===== config.mk =====
export PLATFORM = ihp-sg13g2
export DESIGN_NAME = scaler_h_mc
export DESIGN_NICKNAME = d
export VERILOG_FILES = /design/src/rtl/scaler_h_mc.sv
export SDC_FILE = /design/constraint.sdc
export NUM_CORES = 2
export LEC_CHECK = 0
export BUFFER_PORTS_ARGS = -buffer_cell sg13g2_buf_2
export CAP_MARGIN = 10
export CORE_MARGIN = 35
export CORE_UTILIZATION = 60
export CTS_BUF_LIST = sg13g2_buf_8
export DETAILED_ROUTE_END_ITERATION = 10
export PLACE_DENSITY = 0.85
export SYNTH_ARGS = -nofsm -noshare
export SYNTH_HDL_FRONTEND = slang
export SYNTH_SLANG_ARGS = --single-unit

===== constraint.sdc =====
create_clock -name clk -period 7.05 [get_ports clk]
set_input_delay 0.3525 -clock clk [delete_from_list [all_inputs] [get_ports clk]]
set_output_delay 0.3525 -clock clk [all_outputs]
set_load 0.01 [all_outputs]

===== src/rtl/scaler_h_mc.sv =====
// Horizontal multi-channel downscaler: bypass, nearest or linear resampling of one line
// at a time with a fixed three-cycle latency from input pixel to output pixel.
module scaler_h_mc #(
    parameter int DATA_WIDTH    = 8,
    parameter int CH_COUNT      = 3,
    parameter int FRAC_W        = 12,
    parameter int INT_W         = 4,
    parameter int LINE_SIZE_MAX = 4096
) (
    input  logic                                  clk,
    input  logic                                  rst_n,
    input  logic [INT_W+FRAC_W-1:0]               scale_step,
    input  logic [1:0]                            mode,
    input  logic [DATA_WIDTH*CH_COUNT-1:0]        di_i,
    input  logic                                  de_i,
    input  logic                                  hs_i,
    input  logic                                  vs_i,
    output logic [DATA_WIDTH*CH_COUNT-1:0]        do_o,
    output logic                                  de_o,
    output logic                                  hs_o,
    output logic                                  vs_o,
    output logic [$clog2(LINE_SIZE_MAX):0]        pix_cnt_o
);

    localparam int PW   = DATA_WIDTH * CH_COUNT;
    localparam int SW   = INT_W + FRAC_W;
    localparam int NW   = $clog2(LINE_SIZE_MAX);
    localparam int POSW = SW + NW;
    localparam int PIW  = POSW - FRAC_W;
    localparam int CW   = NW + 1;
    localparam int AW   = DATA_WIDTH + FRAC_W + 1;
    localparam int FW1  = FRAC_W + 1;

    localparam logic [SW-1:0] STEP_ONE = SW'(1) << FRAC_W;
    localparam logic [NW-1:0] N_MAX    = NW'(LINE_SIZE_MAX - 1);
    localparam logic [CW-1:0] CNT_MAX  = {CW{1'b1}};

    // Rounded two-tap blend of one channel; the accumulator is wide enough that it cannot overflow.
    function automatic logic [DATA_WIDTH-1:0] lerp_ch(
        input logic [DATA_WIDTH-1:0] p0,
        input logic [DATA_WIDTH-1:0] p1,
        input logic [FRAC_W-1:0]     f
    );
        logic [FW1-1:0] w0;
        logic [AW-1:0]  acc;
        w0  = (FW1'(1) << FRAC_W) - {1'b0, f};
        acc = AW'(p0) * AW'(w0) + AW'(p1) * AW'(f) + (AW'(1) << (FRAC_W - 1));
        return acc[FRAC_W +: DATA_WIDTH];
    endfunction

    // Per-channel output pixel for the latched mode; all channels share the same phase.
    function automatic logic [PW-1:0] pixel_out(
        input logic [1:0]        m,
        input logic [PW-1:0]     p0,
        input logic [PW-1:0]     p1,
        input logic [FRAC_W-1:0] f
    );
        logic [PW-1:0] r;
        r = '0;
        for (int c = 0; c < CH_COUNT; c++) begin
            case (m)
                2'd0:    r[c*DATA_WIDTH +: DATA_WIDTH] = p0[c*DATA_WIDTH +: DATA_WIDTH];
                2'd1:    r[c*DATA_WIDTH +: DATA_WIDTH] = f[FRAC_W-1] ? p1[c*DATA_WIDTH +: DATA_WIDTH]
                                                                     : p0[c*DATA_WIDTH +: DATA_WIDTH];
                default: r[c*DATA_WIDTH +: DATA_WIDTH] = lerp_ch(p0[c*DATA_WIDTH +: DATA_WIDTH],
                                                                 p1[c*DATA_WIDTH +: DATA_WIDTH], f);
            endcase
        end
        return r;
    endfunction

    logic [2:0]        hs_dly_q, hs_dly_d, vs_dly_q, vs_dly_d;
    logic              hs_prev_q, hs_prev_d;
    logic              line_ok_q, line_ok_d;
    logic              armed_q, armed_d;
    logic [SW-1:0]     step_q, step_d;
    logic [1:0]        mode_q, mode_d;
    logic [NW-1:0]     n_q, n_d;
    logic [POSW-1:0]   pos_q, pos_d;
    logic [PW-1:0]     prev_q, prev_d;
    logic [CW-1:0]     cnt_q, cnt_d, pix_cnt_q, pix_cnt_d;
    logic              s1_vld_q, s1_vld_d;
    logic [1:0]        s1_mode_q, s1_mode_d;
    logic [PW-1:0]     s1_p0_q, s1_p0_d, s1_p1_q, s1_p1_d;
    logic [FRAC_W-1:0] s1_f_q, s1_f_d;
    logic              s2_vld_q, s2_vld_d;
    logic [PW-1:0]     s2_pix_q, s2_pix_d;
    logic              de_q, de_d;
    logic [PW-1:0]     do_q, do_d;

    logic              qual_s;
    logic [SW-1:0]     step_in_s, step_eff_s;
    logic [1:0]        mode_eff_s;
    logic [PIW-1:0]    pos_int_s, n_prev_s;

    // Line control, sample position tracking and first pipeline stage.
    always_comb begin
        hs_dly_d   = {hs_dly_q[1:0], hs_i};
        vs_dly_d   = {vs_dly_q[1:0], vs_i};
        hs_prev_d  = hs_i;
        line_ok_d  = line_ok_q;
        armed_d    = armed_q;
        step_d     = step_q;
        mode_d     = mode_q;
        n_d        = n_q;
        pos_d      = pos_q;
        prev_d     = prev_q;
        cnt_d      = cnt_q;
        pix_cnt_d  = pix_cnt_q;
        s1_vld_d   = 1'b0;
        s1_mode_d  = s1_mode_q;
        s1_p0_d    = s1_p0_q;
        s1_p1_d    = s1_p1_q;
        s1_f_d     = s1_f_q;

        qual_s     = de_i & ~hs_i & line_ok_q;
        step_in_s  = (scale_step < STEP_ONE) ? STEP_ONE : scale_step;
        step_eff_s = armed_q ? step_in_s : step_q;
        mode_eff_s = armed_q ? mode : mode_q;
        pos_int_s  = pos_q[POSW-1:FRAC_W];
        n_prev_s   = PIW'(n_q - NW'(1));

        if (hs_i) begin
            n_d       = '0;
            pos_d     = '0;
            prev_d    = '0;
            armed_d   = 1'b1;
            line_ok_d = 1'b1;
        end else if (qual_s) begin
            armed_d   = 1'b0;
            step_d    = step_eff_s;
            mode_d    = mode_eff_s;
            prev_d    = di_i;
            n_d       = (n_q == N_MAX) ? n_q : n_q + NW'(1);
            s1_mode_d = mode_eff_s;
            if (mode_eff_s == 2'd0) begin
                s1_vld_d = 1'b1;
                s1_p0_d  = di_i;
            end else if ((n_q != '0) && (pos_int_s == n_prev_s)) begin
                s1_vld_d = 1'b1;
                s1_p0_d  = prev_q;
                s1_p1_d  = di_i;
                s1_f_d   = pos_q[FRAC_W-1:0];
                pos_d    = pos_q + POSW'(step_eff_s);
            end else begin
                s1_vld_d = 1'b0;
            end
        end else begin
            s1_vld_d = 1'b0;
        end

        // Emissions are counted at decision time; each becomes exactly one de_o pulse.
        if (hs_i && !hs_prev_q) begin
            pix_cnt_d = cnt_q;
            cnt_d     = '0;
        end else if (s1_vld_d && (cnt_q != CNT_MAX)) begin
            cnt_d = cnt_q + CW'(1);
        end else begin
            cnt_d = cnt_q;
        end
    end

    // Interpolation stage and output register; do_o holds between valid pixels.
    always_comb begin
        s2_vld_d = s1_vld_q;
        s2_pix_d = s2_pix_q;
        if (s1_vld_q) begin
            s2_pix_d = pixel_out(s1_mode_q, s1_p0_q, s1_p1_q, s1_f_q);
        end else begin
            s2_pix_d = s2_pix_q;
        end
        de_d = s2_vld_q;
        do_d = s2_vld_q ? s2_pix_q : do_q;
    end

    // State register for all stages.
    always_ff @(posedge clk or negedge rst_n) begin
        if (!rst_n) begin
            hs_dly_q  <= '0;
            vs_dly_q  <= '0;
            hs_prev_q <= 1'b0;
            line_ok_q <= 1'b0;
            armed_q   <= 1'b0;
            step_q    <= '0;
            mode_q    <= '0;
            n_q       <= '0;
            pos_q     <= '0;
            prev_q    <= '0;
            cnt_q     <= '0;
            pix_cnt_q <= '0;
            s1_vld_q  <= 1'b0;
            s1_mode_q <= '0;
            s1_p0_q   <= '0;
            s1_p1_q   <= '0;
            s1_f_q    <= '0;
            s2_vld_q  <= 1'b0;
            s2_pix_q  <= '0;
            de_q      <= 1'b0;
            do_q      <= '0;
        end else begin
            hs_dly_q  <= hs_dly_d;
            vs_dly_q  <= vs_dly_d;
            hs_prev_q <= hs_prev_d;
            line_ok_q <= line_ok_d;
            armed_q   <= armed_d;
            step_q    <= step_d;
            mode_q    <= mode_d;
            n_q       <= n_d;
            pos_q     <= pos_d;
            prev_q    <= prev_d;
            cnt_q     <= cnt_d;
            pix_cnt_q <= pix_cnt_d;
            s1_vld_q  <= s1_vld_d;
            s1_mode_q <= s1_mode_d;
            s1_p0_q   <= s1_p0_d;
            s1_p1_q   <= s1_p1_d;
            s1_f_q    <= s1_f_d;
            s2_vld_q  <= s2_vld_d;
            s2_pix_q  <= s2_pix_d;
            de_q      <= de_d;
            do_q      <= do_d;
        end
    end

    assign do_o      = do_q;
    assign de_o      = de_q;
    assign hs_o      = hs_dly_q[2];
    assign vs_o      = vs_dly_q[2];
    assign pix_cnt_o = pix_cnt_q;

endmodule


# [Yosys cells after proc, flatten, opt, wreduce, memory -nomap -nowiden]
# Cells that the tools add are included.
[totals] reg_bits=228 latch_bits=0 ram_bits=0 rom_bits=0 input_bits=47 output_inout_bits=40 memories=0
[op_classes] add_sub_neg=11 mul=6 n_div=0 magnitude_cmp=1 eq_ne=6 n_shift=0 mux=28 bitwise_logic=4 n_reduce_logical=16
[op_table] cell="2-to-1 mux 28 bit" n=4
[op_table] cell="2-to-1 mux 24 bit" n=4
[op_table] cell="adder 20 x 12 -> 20 bit (second input constant)" n=3
[op_table] cell="adder 20 bit" n=3
[op_table] cell="multiplier 8 x 12 -> 20 bit" n=3
[op_table] cell="multiplier 8 x 13 -> 20 bit" n=3
[op_table] cell="case mux 8 bit (2 select lines)" n=3
[op_table] cell="2-to-1 mux 12 bit" n=3
[op_table] cell="2-to-1 mux 16 bit" n=2
[op_table] cell="adder 28 x 16 -> 28 bit" n=1
[op_table] cell="2-to-1 mux 13 bit" n=2
[op_table] cell="2-to-1 mux 8 bit" n=3
[op_table] cell="== test 16 bit" n=1
[op_table] cell="less-than comparator 16 x 13 -> 1 bit (second input constant)" n=1
[op_table] cell="adder 13 x 1 -> 13 bit (second input constant)" n=1
[op_table] cell="inequality test 13 bit (second input constant)" n=1
[op_table] cell="subtractor 12 x 1 -> 13 bit (second input constant)" n=1
[op_table] cell="subtractor 13 x 12 -> 13 bit (first input constant)" n=1
[op_table] cell="adder 12 x 1 -> 12 bit (second input constant)" n=1
[op_table] cell="== test 12 bit (second input constant)" n=1
[op_table] cell="nonzero test 12 bit" n=1
[op_table] cell="nonzero test 2 bit" n=4
[op_table] cell="2-to-1 mux 1 bit" n=6
[op_table] cell="AND reduction 3 bit" n=2
[op_table] cell="10 further kinds" n=17

# [Longest topological paths before layout]
[logic_depth] ltp_word=10 mapped_depth=38 depth_no_buf=27

# [Worst setup path before layout]
# No wires, ideal clock.
[synth_path] kind="reg-to-reg" from="register s1_f_q[1]" to="register s2_pix_q[22]" setup_ns=0.128 t_arrival_ns=3.744 slack_ns=3.178 path_stages_with_launch=35 n_path_buf=7 period_less_slack_ns=3.872 path_cell_list="dfrbpq_1 buf_8 or3_1 buf_4 buf_8 o21ai_1 and2_1 buf_8 nand2_2 xnor2_1 o21ai_1 xor2_1 xnor2_1 xor2_1 or3_1 buf_2 nand2_1 xnor2_1 a21o_1 o21ai_1 a22oi_1 a221oi_1 nand2_2 o21ai_1 and4_1 o21ai_1 buf_2 and2_1 buf_2 nor2_1 o21ai_1 a221oi_1 xnor2_1 a21oi_1 o21ai_1"
[synth_between] elab_chain_cells=5
[synth_lines] item="start: declaration" line_no="85" source="logic [FRAC_W-1:0] s1_f_q, s1_f_d;"
[synth_lines] item="start signal: assignment" line_no="195" source="s1_f_q <= '0;"
[synth_lines] item="start signal: assignment" line_no="217" source="s1_f_q <= s1_f_d;"
[synth_lines] item="subtractor 13 x 12 -> 13 bit" line_no="46" source="w0 = (FW1'(1) << FRAC_W) - {1'b0, f};"
[synth_lines] item="multiplier 8 x 13 -> 20 bit" line_no="47" source="acc = AW'(p0) * AW'(w0) + AW'(p1) * AW'(f) + (AW'(1) << (FRAC_W - 1));"
[synth_lines] item="adder 20 bit *" line_no="47"
[synth_lines] item="adder 20 x 12 -> 20 bit *" line_no="47"
[synth_lines] item="case mux 8 bit (2 select lines) *" line_no="61" source="case (m)"
[synth_lines] item="end signal: assignment" line_no="219" source="s2_pix_q <= s2_pix_d;"
[synth_lines] item="end: declaration" line_no="87" source="logic [PW-1:0] s2_pix_q, s2_pix_d;"
# Every way passes the cells marked *; elsewhere a longest branch is shown, timed or not.
# A chain may end at the register's enable or synchronous reset.

# [Worst setup path after layout]
[layout_path] from="register s1_f_q[0]" to="register s2_pix_q[7]"
# Same word-level chain as after synthesis.

==> results.sh <==
export IMPL_startpoint="s1_f_q[0]$_DFFE_PN0P_"
export IMPL_wl_metal3_um=68000
export IMPL_grt_max_degree=9
export IMPL_setup_tns_ps=0
export IMPL_synth_ff_type="dfrbpq_1"
export IMPL_num_rows=87
export IMPL_power_density_nw_per_um2=98.4
export IMPL_hold_class="input pin to flip-flop"
export IMPL_drive_above_1_share=0.0257
export IMPL_hold_viol=0
export IMPL_vias=39800
export IMPL_worst_slack_ps=1440
export IMPL_post_place_ws_ps=1580
export IMPL_reg2reg_depth=32
export IMPL_nFillCells=6195
export IMPL_slowest_stage="xnor2_1"
export IMPL_drt_pass1_iter_count=5
export IMPL_postRouteAntennaNets=0
export IMPL_ys_ff_latch=227
export IMPL_leakagePower_uw=2.99
export IMPL_clockBufferDepth=3
export IMPL_regToRegSetupSlack_ps=1440
export IMPL_drv_slew=0
export IMPL_slew_limit_headroom=0.725
export IMPL_syn_area_per_cell_um2=11.4
export IMPL_clock_latency_ps=320
export IMPL_r2r_start="s1_f_q[0]$_DFFE_PN0P_"
export IMPL_initial_core_util=0.608
export IMPL_ys_warnings_count=1
export IMPL_syn_cell_area_um2=66600
export IMPL_dpl_hpwl_um=131000
export IMPL_fin_crit_ps=5610
export IMPL_grt_use_metal2=0.293
export IMPL_post_route_period_util=0.795
export IMPL_critPathMaxStageDelay_ps=390
export IMPL_syn_to_final_growth_pct=-0.613
export IMPL_overflow=0
export IMPL_fp_dieW_um=403
export IMPL_track_usage=0.121
export IMPL_synth_fp_nets=5883
export IMPL_cts_hold_buffers=0
export IMPL_grt_pass1_wl_um=243000
export IMPL_grt_pass1_vias=35900
export IMPL_route_metal4_wl_um=17500
export IMPL_metal2_length_um=71600
export IMPL_arrival_ps=5810
export IMPL_grt_busiest_layer="Metal2"
export IMPL_clock_sinks=227
export IMPL_fp_dieH_um=403
export IMPL_core_area_um2=110000
export IMPL_critical_path_max_fanout=8
export IMPL_gp_routability_congestion=0.562
export IMPL_fmax_ghz=0.178
export IMPL_cts_root_buf="buf_8"
export IMPL_numPortBuffers=86
export IMPL_critPathKind="flip-flop to flip-flop"
export IMPL_metal3_usage=0.189
export IMPL_n_antenna_cell=0
export IMPL_antenna_found_initial=0
export IMPL_drv_cap=0
export IMPL_grt_setup_unrepaired="no"
export IMPL_remaining_drc_errors=0
export IMPL_setup_violations=0
export IMPL_dieArea_um2=163000
export IMPL_ir_drop_mv=3.29
export IMPL_drtIter0Drc=3731
export IMPL_ioPinCount=87
export IMPL_synth_seq_area_share=0.167
export IMPL_nets=5887
export IMPL_synthCells=5836
export IMPL_drv_fanout=0
export IMPL_routed_via_density=6.81
export IMPL_cts_resized=0
export IMPL_final_cells=5845
export IMPL_taps=0
export IMPL_use_metal4=0.0106
export IMPL_wire_per_inst_um=27.0
export IMPL_clkSlewWorstSetupHoldPaths_ps=50
export IMPL_cts_setup_buffers=0
export IMPL_wirelength_um=158000
export IMPL_numCtsBuffers=38
export IMPL_r2r_end="s2_pix_q[7]$_DFFE_PN0P_"
export IMPL_htreeDepth=3
export IMPL_cts_tree="built"
export IMPL_outcome="completed"
export IMPL_synthDistinctLibCells=37
export IMPL_tightestPinTransition_ps=690
export IMPL_end_kind="flip-flop"
export IMPL_critPathRequiredTime_ps=7250
export IMPL_fin_skew_ps=31.0
export IMPL_cp_start_kind="flip-flop"
export IMPL_endpoint="s2_pix_q[7]$_DFFE_PN0P_"
export IMPL_dp_cells=5800
-- worst max-delay path: cells and delay by family (launching register included) --
kind            cells  cell delay (ps)
compound gates     15             2380
xor+xnor            4              800
buf+inv             5             1000
flops               1              200
mux                 1              120
simple gates        7              980
-- stage by stage --
step / power [uW] / hold WS (ps) / instance area [um2] / utilization
floorplan: 4930 / 184 / 66600 / -
global placement: 5530 / 185 / 65200 / 0.595
detailed placement: 5660 / 186 / 65200 / 0.595
CTS: 6450 / 84.3 / 66200 / 0.604
global route: 6920 / 69.4 / 66200 / 0.604
finish: 6510 / 139 / 66200 / 0.604
-- report_power, final --
part,switching [uW],internal (uW)
clock network,362,431
registers,112,1990
logic,2190,1430
-- synth_stat cells (all sizes together) (132+ instances only) --
cell type	number	area (um2)
a21oi	498	4550
and2	132	1200
buf	577	5480
dfrbpq	227	11100
inv	173	943
nand2	984	7160
nand2b	167	1520
nand3	144	1310
nor2	487	3550
o21ai	608	5520
xnor2	705	10200
xor2	228	3310
-- worst min-delay path by stage --
stage | slack, ps | depth (start not counted) | endpoint | start
after floorplan | 180 | 0 | hs_dly_q[2]$_DFF_PN0_ | hs_dly_q[1]$_DFF_PN0_
after global placement | 180 | 0 | vs_dly_q[2]$_DFF_PN0_ | vs_dly_q[1]$_DFF_PN0_
after detailed placement | 190 | 0 | vs_dly_q[2]$_DFF_PN0_ | vs_dly_q[1]$_DFF_PN0_
after CTS | 80 | 1 | vs_dly_q[0]$_DFF_PN0_ | vs_i
after global routing | 70 | 1 | vs_dly_q[0]$_DFF_PN0_ | vs_i
final | 140 | 1 | vs_dly_q[0]$_DFF_PN0_ | vs_i
-- layout make-up --
| class | instances | area (um2) | share of cell area |
|---|---|---|---|
| Clock buffer | 41 | 967 | 0.0146 |
| Timing Repair Buffer | 541 | 4080 | 0.0617 |
| Multi-Input combinational cell | 4859 | 49100 | 0.741 |
| Sequential cell | 227 | 11100 | 0.168 |
| Clock inverter | 4 | 23.6 | 0.000356 |
| Inverter | 173 | 943 | 0.0143 |
-- cell families after synthesis --
family | Yosys count | synth area share
xor gates and xnor gates | 933 | 0.203
muxes | 114 | 0.0311
and+or+nand+nor | 2403 | 0.296
buffers and inverters | 750 | 0.0965
DFF | 227 | 0.167
AOI/OAI and AO/OA | 1409 | 0.207
-- per-layer routing --
layer	part of all wire	vias up
Metal5	0.0066	-
Metal4	0.11	92
Metal3	0.43	2620
Metal2	0.45	17700
Metal1	-	19400
-- registers in the layout, summed over array words and instances, names as in the netlist, 13 cells and up --
| name | count |
|---|---|
| pos_q | 28 |
| do_o | 24 |
| prev_q | 24 |
| s1_p0_q | 24 |
| s1_p1_q | 24 |
| s2_pix_q | 24 |
| step_q | 16 |
| cnt_q | 13 |
| pix_cnt_o | 13 |
-- cell usage in the layout (no fill, tap or decap), drive strengths merged --
cell type,instances
dfrbpq,227
or2,118
a21oi,498
nand3b,15
xnor2,705
and4,12
and3,28
a221oi,50
buf,582
xor2,228
nor4,28
inv,177
or4,6
nand3,144
a22oi,130
nand2b,167
nor2,487
and2,132
nand2,984
nand4,49
nor3,89
or3,22
o21ai,608
mux2,114
a21o,123
nor2b,122
Note: power is estimated with default switching activity, not from simulation.
